$ cat config.mk
export PLATFORM = ihp-sg13g2
export DESIGN_NAME = shift_register_controller
export DESIGN_NICKNAME = d
export VERILOG_FILES = /design/src/rtl/shift_register_controller_pkg.sv /design/src/rtl/shift_register_controller_datapath.sv /design/src/rtl/shift_register_controller.sv
export SDC_FILE = /design/constraint.sdc
export NUM_CORES = 1
export LEC_CHECK = 0
export BUFFER_PORTS_ARGS = -buffer_cell sg13g2_buf_2
export CORE_AREA = 22 22 85 88
export CTS_CLUSTER_SIZE = 6
export DETAILED_ROUTE_END_ITERATION = 12
export DIE_AREA = 0 0 107 110
export PLACE_DENSITY = 0.67
export SETUP_SLACK_MARGIN = 0.15
export SLEW_MARGIN = 40
export SYNTH_ARGS = -nofsm -noshare
export SYNTH_HDL_FRONTEND = slang
export SYNTH_SLANG_ARGS = --single-unit
$ cat constraint.sdc
create_clock -name clockpulse -period 1.9 [get_ports clockpulse]
set_input_delay 0.095 -clock clockpulse [delete_from_list [all_inputs] [get_ports clockpulse]]
set_output_delay 0.095 -clock clockpulse [all_outputs]
set_load 0.02 [all_outputs]
$ cat src/rtl/shift_register_controller_pkg.sv
// Shared definitions for the shift register controller: FSM state encoding
// and the fill-mode codes selecting the bit that enters bit 0 on each shift.
package shift_register_controller_pkg;

    typedef enum logic [1:0] {
        ST_IDLE  = 2'b00,
        ST_SHIFT = 2'b01,
        ST_DONE  = 2'b10
    } state_e;

    localparam logic [1:0] FILL_ZERO   = 2'b00;
    localparam logic [1:0] FILL_ONE    = 2'b01;
    localparam logic [1:0] FILL_SERIAL = 2'b10;
    localparam logic [1:0] FILL_ROTATE = 2'b11;

endpackage

$ cat src/rtl/shift_register_controller_datapath.sv
// WIDTH-bit register with synchronous parallel load and a left shift
// (bit 0 toward bit WIDTH-1) that takes fill_bit into bit 0.
// Ports:
//   clk, rst_n   clock and asynchronous active-low clear
//   load_en      load load_value on the next edge (wins over shift_en)
//   load_value   parallel preset word
//   shift_en     shift one place on the next edge
//   fill_bit     bit entering bit 0 during a shift
//   data_out     register contents
module shift_datapath #(
    parameter int unsigned WIDTH = 4
) (
    input  logic             clk,
    input  logic             rst_n,
    input  logic             load_en,
    input  logic [WIDTH-1:0] load_value,
    input  logic             shift_en,
    input  logic             fill_bit,
    output logic [WIDTH-1:0] data_out
);

    logic [WIDTH-1:0] data_q;
    logic [WIDTH-1:0] data_d;

    // Next register value: load has priority over shift.
    always_comb begin
        data_d = data_q;
        if (load_en) begin
            data_d = load_value;
        end else if (shift_en) begin
            data_d = {data_q[WIDTH-2:0], fill_bit};
        end
    end

    always_ff @(posedge clk or negedge rst_n) begin
        if (!rst_n) begin
            data_q <= '0;
        end else begin
            data_q <= data_d;
        end
    end

    assign data_out = data_q;

endmodule

$ cat src/rtl/shift_register_controller.sv
// Sequencing controller for the shift register datapath. Accepts a command
// (preset word, shift count, fill mode) on start while ready, presets the
// register, shifts it the requested number of times and pulses done.
// Ports:
//   clockpulse, clear          clock and asynchronous active-low reset
//   start / ready              command handshake
//   loadWord, shiftCount,      command payload sampled on acceptance
//   fillMode                   (count clamps to WIDTH)
//   serialInput                live serial bit used by the serial fill mode
//   hold                       freezes shifting while high
//   dataOut                    register contents
//   serialOutput, serialValid  bit leaving bit WIDTH-1 and its strobe
//   done                       one-cycle completion pulse
module shift_register_controller
    import shift_register_controller_pkg::*;
#(
    parameter int unsigned WIDTH       = 4,
    parameter int unsigned COUNT_WIDTH = 3
) (
    input  logic                   clockpulse,
    input  logic                   clear,
    input  logic                   start,
    output logic                   ready,
    input  logic [WIDTH-1:0]       loadWord,
    input  logic [COUNT_WIDTH-1:0] shiftCount,
    input  logic [1:0]             fillMode,
    input  logic                   serialInput,
    input  logic                   hold,
    output logic [WIDTH-1:0]       dataOut,
    output logic                   serialOutput,
    output logic                   serialValid,
    output logic                   done
);

    localparam logic [COUNT_WIDTH-1:0] COUNT_MAX = COUNT_WIDTH'(WIDTH);
    localparam logic [COUNT_WIDTH-1:0] COUNT_ONE = COUNT_WIDTH'(1);

    state_e                 state_q;
    state_e                 state_d;
    logic [COUNT_WIDTH-1:0] count_q;
    logic [COUNT_WIDTH-1:0] count_d;
    logic [1:0]             fill_q;
    logic [1:0]             fill_d;
    logic                   ready_q;
    logic                   ready_d;
    logic                   done_q;
    logic                   done_d;
    logic                   ser_out_q;
    logic                   ser_out_d;
    logic                   ser_valid_q;
    logic                   ser_valid_d;

    logic                   load_en_c;
    logic                   shift_en_c;
    logic                   fill_bit_c;
    logic [COUNT_WIDTH-1:0] clamped_count_c;
    logic [WIDTH-1:0]       data_w;

    shift_datapath #(
        .WIDTH (WIDTH)
    ) u_datapath (
        .clk        (clockpulse),
        .rst_n      (clear),
        .load_en    (load_en_c),
        .load_value (loadWord),
        .shift_en   (shift_en_c),
        .fill_bit   (fill_bit_c),
        .data_out   (data_w)
    );

    // Requested count saturated at the register width.
    always_comb begin
        clamped_count_c = shiftCount;
        if (shiftCount > COUNT_MAX) begin
            clamped_count_c = COUNT_MAX;
        end
    end

    // Fill bit select; rotate feeds back the pre-shift MSB.
    always_comb begin
        fill_bit_c = 1'b0;
        case (fill_q)
            FILL_ZERO:   fill_bit_c = 1'b0;
            FILL_ONE:    fill_bit_c = 1'b1;
            FILL_SERIAL: fill_bit_c = serialInput;
            FILL_ROTATE: fill_bit_c = data_w[WIDTH-1];
            default:     fill_bit_c = 1'b0;
        endcase
    end

    // Next-state and registered-output logic. ready/done are registered,
    // so done appears the cycle after DONE and ready the cycle after that.
    always_comb begin
        state_d     = state_q;
        count_d     = count_q;
        fill_d      = fill_q;
        ready_d     = ready_q;
        done_d      = 1'b0;
        ser_out_d   = ser_out_q;
        ser_valid_d = 1'b0;
        load_en_c   = 1'b0;
        shift_en_c  = 1'b0;

        case (state_q)
            ST_IDLE: begin
                ready_d = 1'b1;
                // ready_q is low on the done cycle, so start is ignored there.
                if (start && ready_q) begin
                    load_en_c = 1'b1;
                    count_d   = clamped_count_c;
                    fill_d    = fillMode;
                    ready_d   = 1'b0;
                    if (clamped_count_c == '0) begin
                        state_d = ST_DONE;
                    end else begin
                        state_d = ST_SHIFT;
                    end
                end
            end

            ST_SHIFT: begin
                ready_d = 1'b0;
                if (!hold) begin
                    shift_en_c  = 1'b1;
                    ser_out_d   = data_w[WIDTH-1];
                    ser_valid_d = 1'b1;
                    count_d     = count_q - COUNT_ONE;
                    if (count_q == COUNT_ONE) begin
                        state_d = ST_DONE;
                    end
                end
            end

            ST_DONE: begin
                ready_d = 1'b0;
                done_d  = 1'b1;
                state_d = ST_IDLE;
            end

            default: begin
                state_d = ST_IDLE;
                ready_d = 1'b0;
            end
        endcase
    end

    always_ff @(posedge clockpulse or negedge clear) begin
        if (!clear) begin
            state_q     <= ST_IDLE;
            count_q     <= '0;
            fill_q      <= FILL_ZERO;
            ready_q     <= 1'b1;
            done_q      <= 1'b0;
            ser_out_q   <= 1'b0;
            ser_valid_q <= 1'b0;
        end else begin
            state_q     <= state_d;
            count_q     <= count_d;
            fill_q      <= fill_d;
            ready_q     <= ready_d;
            done_q      <= done_d;
            ser_out_q   <= ser_out_d;
            ser_valid_q <= ser_valid_d;
        end
    end

    assign ready        = ready_q;
    assign done         = done_q;
    assign serialOutput = ser_out_q;
    assign serialValid  = ser_valid_q;
    assign dataOut      = data_w;

endmodule

# Yosys cells after proc, flatten, opt, wreduce, memory -nomap -nowiden
# Index checks and enable logic that the tools add are counted.
# totals
register_bits,15
in_bits,14
out_inout_bits,8
elab_cells,49
# classes
n_addsub,1
magnitude_cmp,1
n_eq_ne,9
n_mux,19
n_bitwise,1
n_reduce_logical,10
# ops
op,n
two-way mux 3 bit,3
two-way mux 2 bit,4
two-way mux 4 bit,2
two-way mux 1 bit,7
"equality test 2 bit, second input constant",3
"!= test 2 bit, second input constant",3
case mux 3 bit (2 select lines),1
AND reduction 3 bit,2
"equality test 2 x 1 -> 1 bit, second input constant",2
logical NOT 2 bit,2
case mux 1 bit (4 select lines),1
case mux 2 bit (2 select lines),1
AND reduction 2 bit,2
nonzero test 2 bit,2
"equality test 3 x 1 -> 1 bit, second input constant",1
"greater-than comparator 3 bit, second input constant",1
logical NOT 3 bit,1
"subtractor 3 x 1 -> 3 bit, second input constant",1
logical AND 1 bit,1
inverter 1 bit,1

# Logic depth before layout (Yosys ltp)
# Gate-level depths: netlist (run 1).
# depth
depth_word,6
mapped_depth,5

# By module
# A second synthesis (run 1) with hierarchy kept.
# unflattened
hier_cells,62
area_unflattened_um2,1304.4
# by_module_without_submodules
mod,instances,cells_per_inst,area_per_inst_um2,seq_area_each_um2
shift_register_controller,1,50,963.3,538.9
shift_datapath,1,12,341.1,196.0

# Least setup slack after synthesis (run 1)
# OpenSTA, ideal clock, no wires.
# synth_timing
kind,reg2reg
start,register state_q[1]
end,"register u_datapath.data_q[1], in the netlist u_datapath.data_out[1]"
setup_ns,0.122
t_arrival_ns,0.742
slack_ns,1.036
path_stages_with_launch,6
n_path_buf,1
period_less_slack_ns,0.864
path_cell_list,dfrbpq_1 nor2_2 and2_1 buf_8 mux2_1 mux2_1
# synth_via
elab_chain_len,3
# synth_rtl
item,line_no,source
from (decl),shift_register_controller.sv:38,state_e state_q;
from (signal assigned),shift_register_controller.sv:157,state_q <= state_d;
equality test 2 x 1 -> 1 bit or logical NOT 2 bit (tied branches),shift_register_controller.sv:104,case (state_q)
two-way mux 1 bit,shift_register_controller.sv:104,
nonzero test 2 bit (no line) or two-way mux 4 bit (tied branches),n/a,
to (signal assigned),shift_register_controller_datapath.sv:39,data_q <= data_d;
to (decl),shift_register_controller_datapath.sv:22,logic [WIDTH-1:0] data_q;
# Parallel ways exist; a longest one is shown, timed or not.
# A chain may end at the register's enable or synchronous reset.

# Worst setup path after layout (run 1)
# layout_timing
start,register state_q[1]
end,register count_q[0]
# layout_via
elab_chain_len,3
# layout_rtl
item,line_no,source
equality test 2 x 1 -> 1 bit or logical NOT 2 bit (tied branches),shift_register_controller.sv:104,
!= test 2 bit (no line) or nonzero test 2 bit (tied branches),n/a,
AND reduction 3 bit (no line),n/a,
to (signal assigned),shift_register_controller.sv:158,count_q <= count_d;
to (decl),shift_register_controller.sv:40,logic [COUNT_WIDTH-1:0] count_q;
# Parallel ways exist; a longest one is shown, timed or not.

==> flow_metrics.tcl, run 1 <==
set metrics [dict create \
    status "complete, no violations" \
    number_of_clock_sinks 15 \
    flip_flop_and_latch_count_after_synthesis 15 \
    largest_net_degree_at_the_start_of_global_routing 9 \
    path_buf_inv 1 \
    die_area_um2 11800 \
    vias_per_cell 6.07 \
    most_instantiated_flip_flop_cell_in_the_synthesis_netlist "dfrbpq_1" \
    num-nets-final 112 \
    crit_path_end_kind "register" \
    setup_violations 0 \
    critical_path.startpoint_type "register" \
    globalRouteTotalUtil_pct 3.20 \
    syn-cell-area_um2 1310 \
    clkSlewWorstSetupHoldPaths_ns 0.05 \
    max_cap_viol_count 0 \
    post-cts-setup-buffers 0 \
    cts.htree.levels 2 \
    crit_arrival_ns 1.15 \
    fin_hold_ws_ns 0.0923 \
    drv_slew 0 \
    numCtsBuffers 5 \
    drc 0 \
    die_h_um 110 \
    hold_viol_final 0 \
    cp_slowest_stage_delay_ns 0.24 \
    cts.root.buffer_cell "buf_2" \
    post-route-cell-area_um2 1530 \
    io-pin-count 22 \
    hold_path_class "in -> reg" \
    power_mw 1.20 \
    cp_max_fo 6 \
    critical_path_cell_with_the_highest_stage_delay "dfrbpq_1" \
    ys_warn_count 1 \
    detailedRoute.firstIterationViolations 67 \
    synth_area_per_cell_um2 18.7 \
    tns_ns 0 \
    post_cts_resized 0 \
    tapCellCount 0 \
    place.gp.congestion 0.465 \
    cts_tree "built" \
    timing.final.crit_share_pct 57.8 \
    layout-drive-gt1-share_pct 33.0 \
    fraction_of_the_yosys_area_taken_by_sequential_cells_pct 56.1 \
    mostFrequentLayoutCells "buf_2 (26), dfrbpq_1 (15), nor2_1 (6), o21ai_1 (6), nand2_1 (6)" \
    setup.worst_path.class "reg -> reg" \
    routed_wire_length_per_instance_um 27.2 \
    antenna-diode-count 0 \
    synthToLayoutAreaGrowth_pct 16.6 \
    drt-pass1-iter-count 4 \
    first_pass_grt_wire_length_um 3840 \
    cellPowerDensity_nw_per_um2 783 \
    synth_nets 84 \
    clock_path_buffers 2 \
    slew_headroom_pct 90.9 \
    total_wirelength_of_the_detailed_routed_design_um 2640 \
    antenna_found_initial 0 \
    floorplan.initialDensity_pct 32.4 \
    worst_ep_required_time_ns 1.95 \
    die_width_um 107 \
    detailed_place.area_um2 1480 \
    drv_fanout 0 \
    post-dp-hpwl_um 2100 \
    first_global_vias 575 \
    power.leakage_nw 163 \
    drt.antenna.violating_nets 0 \
    clkLatencyLatePin_ns 0.18 \
    detailroute.via_count 589 \
    design.core.area_um2 4040 \
    post_synth_inst_count 70 \
    overflow 0 \
    timing.critical_path.max_delay_family "compound AO/OA/AOI/OAI gates" \
    finalCriticalPeriod_ns 1.10 \
    rsz_0062_raised_after_global_routing "false" \
    buffer_ports.inserted 21 \
    final_util_pct 37.8 \
    synth_cell_type_count 23 \
    final_common_cell "buf_2" \
    worst_tran_pin_value_ns 0.229 \
    skew_ns 0.00596 \
    placement_rows 17 \
    cts_hold_buf 0 \
    cell_breakdown_of_the_critical_path "nor2_2 -> a22oi_1 -> buf_1 -> mux2_1 -> o21ai_1" \
    worst_ir_drop_vdd_mv 4.31 \
    max_freq_mhz 911 \
]
## per-stage QoR
step / std cells / setup slack [ns]
final: 97 / 0.802
after global routing: 97 / 0.730
after CTS: 97 / 0.816
after detailed placement: 91 / 0.839
after global placement: 91 / 0.899
after floorplan: 70 / 1.04
## routing by layer
metal / track usage, % / up-vias / wire [um]
Metal1: - / 310 / -
Metal4: 0 / 2 / 84
Metal2: 8.99 / 256 / 1610
Metal5: 0 / - / 0
Metal3: 4.33 / 21 / 951
## Yosys cell counts (3+ instances only)
library cell	instances	area share, %
inv_1	4	1.7
nand2b_1	3	2.1
dfrbpq_1	15	56
mux2_1	4	5.5
o21ai_1	6	4.2
nor2_1	6	3.3
a22oi_1	4	3.3
nand2_1	6	3.3
## final timing paths
path / from / cells past startpoint / endpoint / slack (ns)
worst max-delay path: state_q[1] / 5 / count_q[0] / 0.80
worst min-delay path: loadWord[3] / 3 / u_datapath.data_out[3] / 0.09
worst max register to register: state_q[1] / 5 / count_q[0] / 0.80
worst min register to register: u_datapath.data_out[2] / 2 / u_datapath.data_out[2] / 0.32
max in group asynchronous: clear / 2 / u_datapath.data_out[3] / 1.45
min in group asynchronous: clear / 1 / count_q[1] / 0.16
## where the power goes
| group | switching [mW] | internal [mW] |
|---|---|---|
| clock network | 0.0723 | 0.0536 |
| logic | 0.198 | 0.179 |
| registers | 0.0705 | 0.621 |
## sequential cells by signal (all words and copies together), names as in the netlist
| name | cells |
|---|---|
| u_datapath.data_out | 4 |
| count_q | 3 |
| fill_q | 2 |
| state_q | 2 |
| done | 1 |
| ready | 1 |
| serialOutput | 1 |
| serialValid | 1 |
## cells by family after synthesis
kind of cell | after synthesis | synth area share, %
flip-flops | 15 | 56.1
AND/OR/NAND/NOR | 29 | 19.8
buffers and inverters | 6 | 4.57
AO/OA/AOI/OAI | 14 | 10.9
multiplexers | 6 | 8.59
## layout make-up
cell class                      count  area, um2
Clock buffer                        5       45.4
Clock inverter                      1       5.44
Fill cell                         266       2510
Inverter                            4       21.8
Multi-Input combinational cell     49        515
Sequential cell                    15        735
Timing Repair Buffer               23        205
## tightest hold or removal path: cells and delay by family
family        cells  cell delay, ns
simple gates      2            0.08
buf+inv           1            0.06
No activity file was read; power rests on OpenSTA's default activity.
==> inputs of run 2 (changes only) <==
Clock period 1.9 ns to 1.05 ns, I/O delays scaled along.
==> run 2 against run 1 <==
  * Total power rose by 93%
  * Utilization rose by 3.2 points
  * First-iteration DRC count shrank 13%
  * Clock power rose by 79%
  * Final area increased by 8.6%
  * Clock skew rose by 0.0063 ns
  * Critical endpoint is now count_q[2]
  * Largest cell class unchanged
==> flow_metrics.tcl, run 2 (synthesized netlist as in run 1, its figures left out) <==
set metrics [dict create \
    timing.final.crit_share_pct 83.0 \
    cellPowerDensity_nw_per_um2 1390 \
    setup_violations 0 \
    die_width_um 107 \
    first_pass_grt_wire_length_um 4230 \
    drv_slew 0 \
    slew_headroom_pct 93.4 \
    dpl.cell_count 92 \
    placement_rows 17 \
    antenna-diode-count 0 \
    worst_ep_required_time_ns 1.10 \
    cts_hold_buf 0 \
    drv_fanout 0 \
    drc 0 \
    hold_depth 2 \
    detailedRoute.firstIterationViolations 58 \
    layout-drive-gt1-share_pct 36.9 \
    cts_tree "built" \
    buffer_ports.inserted 21 \
    numCtsBuffers 5 \
    synthToLayoutAreaGrowth_pct 26.6 \
    fillCellCount 258 \
    num-nets-final 126 \
    skew_ns 0.0122 \
    hold_path_class "in -> reg" \
    r2r_cells 6 \
    mostFrequentLayoutCells "buf_2 (30), dfrbpq_1 (13), buf_1 (12)" \
    crit_arrival_ns 0.92 \
    worst_tran_pin_value_ns 0.166 \
    power.leakage_nw 157 \
    design.core.area_um2 4040 \
    tns_ns 0 \
    max_freq_mhz 1150 \
    detailroute.via_count 622 \
    fin_hold_ws_ns 0.0520 \
    max_cap_viol_count 0 \
    clock_path_buffers 2 \
    crit_path_end_kind "register" \
    routed_wire_length_per_instance_um 25.4 \
    final_common_cell "buf_2" \
    finalCriticalPeriod_ns 0.872 \
    cts.htree.levels 2 \
    status "complete, no violations" \
    cts.root.buffer_cell "buf_2" \
    clkLatencyLatePin_ns 0.18 \
    largest_net_degree_at_the_start_of_global_routing 9 \
    cp_max_fo 5 \
    critical_path.startpoint_type "register" \
    floorplan.initialDensity_pct 32.4 \
    setup.worst_path.class "reg -> reg" \
    total_wirelength_of_the_detailed_routed_design_um 2820 \
    drt-pass1-iter-count 4 \
    hold_viol_final 0 \
    die_area_um2 11800 \
    vias_per_cell 5.60 \
    place.gp.congestion 0.465 \
    io-pin-count 22 \
    clkSlewWorstSetupHoldPaths_ns 0.05 \
    post-dp-hpwl_um 2040 \
    drt.antenna.violating_nets 0 \
    tapCellCount 0 \
    rsz_0062_raised_after_global_routing "true" \
    post_layout_nonfiller_instances 111 \
    largest_reg_flops 4 \
    overflow 0 \
    first_global_vias 652 \
    antenna_found_initial 0 \
    die_h_um 110 \
    number_of_clock_sinks 15 \
    globalRouteTotalUtil_pct 3.41 \
    worst_ir_drop_vdd_mv 4.42 \
]
[run 2: final cells by class]
cell class | count | area [um2] | area share (%)
Clock buffer | 5 | 45.4 | 2.74
Clock inverter | 1 | 5.44 | 0.328
Sequential cell | 15 | 738 | 44.5
Inverter | 4 | 21.8 | 1.31
Multi-Input combinational cell | 49 | 533 | 32.2
Timing Repair Buffer | 37 | 314 | 18.9
[run 2: routing by layer]
layer | track usage [%] | up-vias | routed length (um)
Metal3 | 4.87 | 18 | 1010
Metal5 | 0 | - | 0
Metal2 | 9.27 | 266 | 1710
Metal1 | - | 338 | -
Metal4 | 0 | 0 | 94
[run 2: worst paths after layout]
| kind | from | end | slack [ns] |
|---|---|---|---|
| min | hold | serialValid | 0.05 |
| min reg2reg | state_q[1] | state_q[1] | 0.31 |
| max in group asynchronous | clear | u_datapath.data_out[3] | 0.72 |
| max | state_q[0] | count_q[2] | 0.18 |
| min in group asynchronous | clear | count_q[2] | 0.12 |
| max reg2reg | state_q[0] | count_q[2] | 0.18 |
[run 2: repair_timing]
item	in CTS	in global routing
setup buffers	2	11
setup endpoints to repair	8	10
pin swaps	2	4
gates resized for setup	1	6
gates cloned	0	0
[run 2: metrics by stage]
step / total power, mW / worst slack [ns] / utilization, % / instance area, um2
after global placement: 1.92 / 0.102 / 36.8 / 1490
after floorplan: 1.75 / 0.186 / - / 1310
after global routing: 2.44 / 0.113 / 41.0 / 1660
after CTS: 2.19 / 0.151 / 38.5 / 1550
final: 2.31 / 0.178 / 41.0 / 1660
after detailed placement: 1.95 / 0.0667 / 36.8 / 1490
[run 2: power by group]
part / switching (mW) / internal [mW]
clock network: 0.129 / 0.0970
logic: 0.412 / 0.413
registers: 0.127 / 1.13
[run 2: critical path, cell delays in order (launching register included)]
cell,delay [ns]
dfrbpq_2,0.20
buf_1,0.11
nand2b_2,0.11
buf_1,0.10
nor4_2,0.09
a21oi_1,0.06
o21ai_1,0.08
==> inputs of run 3 (changes only) <==
Settings changed: ABC_AREA set to 1, PLACE_DENSITY 0.67 to 0.7.
Clock period 1.05 ns to 0.8 ns, I/O delays scaled along.
==> run 3 against run 2 <==
  * Utilization rose by 3.0 points
  * Flip-flop and latch count did not move
  * Largest power group unchanged
  * Total power rose by 32%
  * Clock power rose by 42%
  * Non-clock buffer count fell by 3
  * Critical endpoint is now u_datapath.data_out[0]
  * Area after synthesis rose by 4.7%
  * Register-to-register slack got worse by 0.14 ns
==> flow_metrics.tcl, run 3 <==
set metrics [dict create \
    max_freq_mhz 1310 \
    crit_path_end_kind "register" \
    final_util_pct 44.1 \
    timing.final.crit_share_pct 95.8 \
    cts.htree.levels 2 \
    synthDominantAreaCellType "dfrbpq_1" \
    wl_metal3_um 1190 \
    critical_path.startpoint_type "register" \
    overflow 0 \
    die_h_um 110 \
    detailroute.via_count 696 \
    path_buf_inv 1 \
    final_common_cell "buf_2" \
    route.metal4.wl_um 71 \
    finalCriticalPeriod_ns 0.766 \
    worst_ep_required_time_ns 0.87 \
    numCtsBuffers 5 \
    clkLatencyLatePin_ns 0.18 \
    synth_nets 102 \
    fin_hold_ws_ns 0.0570 \
    antenna_found_initial 0 \
    cts_tree "built" \
    tapCellCount 0 \
    detailedRoute.firstIterationViolations 42 \
    first_pass_grt_wire_length_um 4500 \
    die_width_um 107 \
    status "complete, no violations" \
    vias_per_cell 5.40 \
    drt-pass1-iter-count 4 \
    yosys-top-cells-area "dfrbpq_1 (54%), nand2_1 (13%), nor2_2 (5.6%)" \
    slew_headroom_pct 94.1 \
    synthMostInstantiatedCell "nand2_1" \
    net-switching-power_uw 953 \
    tns_ns 0 \
    rsz_0062_raised_after_global_routing "true" \
    cellPowerDensity_nw_per_um2 1720 \
    cell_internal_pwr_mw 2.10 \
    largest_reg_flops 4 \
    num-nets-final 143 \
    place_ws_ns -0.00183 \
    drv_fanout 0 \
    place.gp.congestion 0.478 \
    wirelength_metal2_um 1590 \
    yosys.area.top_type_share_pct 53.6 \
    netSwitchingFraction_pct 31.2 \
    hold_viol_final 0 \
    clock_path_buffers 2 \
    worst_tran_pin_value_ns 0.147 \
    antenna-diode-count 0 \
    critical_path_cell_with_the_highest_stage_delay "dfrbpq_2" \
    number_of_clock_sinks 15 \
    drt.antenna.violating_nets 0 \
    post_layout_nonfiller_instances 129 \
    worst_ir_drop_vdd_mv 10.3 \
    timing.critical_path.max_delay_family "simple AND/OR/NAND/NOR gates" \
    reg2reg_setup_slack_ns 0.03 \
    synthToLayoutAreaGrowth_pct 29.8 \
    clkSlewWorstSetupHoldPaths_ns 0.05 \
    post-route-cell-area_um2 1780 \
    drc 0 \
    cts_hold_buf 0 \
    routed_wire_length_per_instance_um 22.1 \
    ys_warn_count 1 \
    clock_power_share_pct 10.5 \
    power_mw 3.05 \
    setup.worst_path.class "reg -> reg" \
    skew_ns 0.0107 \
    synth.top_cells.by_count "nand2_1 (25), dfrbpq_1 (15), inv_1 (7), nand3_1 (7), nor2_2 (7)" \
    most_instantiated_flip_flop_cell_in_the_synthesis_netlist "dfrbpq_1" \
    mostFrequentLayoutCells "buf_2 (31), nand2_1 (18), dfrbpq_1 (12)" \
    dpl.cell_count 112 \
    die_area_um2 11800 \
    setup_violations 0 \
    drv_slew 0 \
    r2r-start "state_q[1]" \
    cts.root.buffer_cell "buf_2" \
    finalWorstSetupSlack_ns 0.0339 \
    fillCellCount 259 \
    layout-drive-gt1-share_pct 44.2 \
    hold_path_class "in -> reg" \
    crit_start "state_q[1]" \
    largest_net_degree_at_the_start_of_global_routing 9 \
    max_cap_viol_count 0 \
    globalRouteTotalUtil_pct 3.70 \
    crit_arrival_ns 0.84 \
    buffer_ports.inserted 21 \
    sequentialPowerShare_pct 54.1 \
    io-pin-count 22 \
    synth_cell_type_count 17 \
    cell_breakdown_of_the_critical_path "nor2_2 -> nand2_2 -> buf_4 -> nor2_2 -> nor2_2 -> nand2_2 -> nand2_2" \
    first_global_vias 728 \
    floorplan.initialDensity_pct 33.9 \
    detailed_place.area_um2 1600 \
    post-dp-hpwl_um 2080 \
    placement_rows 17 \
    post_synth_inst_count 88 \
    comb_power_share_pct 35.4 \
    power.leakage_nw 150 \
    synth_area_per_cell_um2 15.6 \
    holdCritStartpoint "loadWord[1]" \
    total_wirelength_of_the_detailed_routed_design_um 2850 \
    design.core.area_um2 4040 \
    cp_max_fo 4 \
    cp_slowest_stage_delay_ns 0.23 \
    fraction_of_the_yosys_area_taken_by_sequential_cells_pct 53.6 \
    syn-cell-area_um2 1370 \
    flip_flop_and_latch_count_after_synthesis 15 \
]
run 3: cell types whose count changed after synthesis, sizes merged, moves of 3 or more:
cell / previous run / this run
inv: 4 / 9
nand2: 6 / 28
mux2: 6 / 2
nor2b: 3 / 0
nor2: 8 / 12
a22oi: 4 / 1
nand3: 2 / 7
run 3: per-layer routing:
layer	GRT usage (%)	up-vias	share of wire, %
Metal1	-	376	-
Metal2	9.52	307	56
Metal3	5.70	13	42
Metal4	0	0	2.5
Metal5	0	-	0
run 3: worst register-to-register path, delay by kind of cell, from the launching register on:
| kind | cells | stage delay, ns |
|---|---|---|
| flip-flops | 1 | 0.23 |
| buffers and inverters | 1 | 0.10 |
| AND/OR/NAND/NOR | 6 | 0.33 |
run 3: cell families (layout without fill, tap and decap cells):
logic type | count (synthesis) | in the layout | share of synthesized area (%)
AND/OR/NAND/NOR | 52 | 52 | 32.0
flip-flops | 15 | 15 | 53.6
AO/OA/AOI/OAI | 9 | 9 | 6.08
buffers and inverters | 9 | 50 | 4.63
multiplexers | 2 | 2 | 2.65
XOR/XNOR | 1 | 1 | 1.06
run 3: timing repair:
| item | in CTS | in global routing |
|---|---|---|
| setup buffers | 9 | 1 |
| gates cloned | 0 | 0 |
| endpoints found under the setup margin | 12 | 13 |
| pin swaps | 11 | 4 |
| resized for setup | 6 | 6 |
run 3: path summary, 6_finish.rpt:
path | to | cells after the start
max | u_datapath.data_out[0] | 7
max in group asynchronous | serialOutput | 2
min reg2reg | serialOutput | 2
max reg2reg | u_datapath.data_out[0] | 7
min | u_datapath.data_out[1] | 3
min in group asynchronous | state_q[0] | 1
run 3: power by group through the flow:
stage	Combinational, mW	Clock, mW	Sequential [mW]
after global routing	1.20	0.368	1.68
after global placement	0.921	0	1.65
after floorplan	0.568	0	1.70
final	1.08	0.320	1.65
after detailed placement	0.934	0	1.66
after CTS	1.05	0.329	1.65
run 3: layout make-up:
type                            instances  area [um2]  area share, %
Clock buffer                            6        52.6           2.96
Clock inverter                          1        5.44          0.306
Inverter                                9        68.9           3.87
Multi-Input combinational cell         64         611           34.4
Sequential cell                        15         740           41.6
Timing Repair Buffer                   34         301           16.9
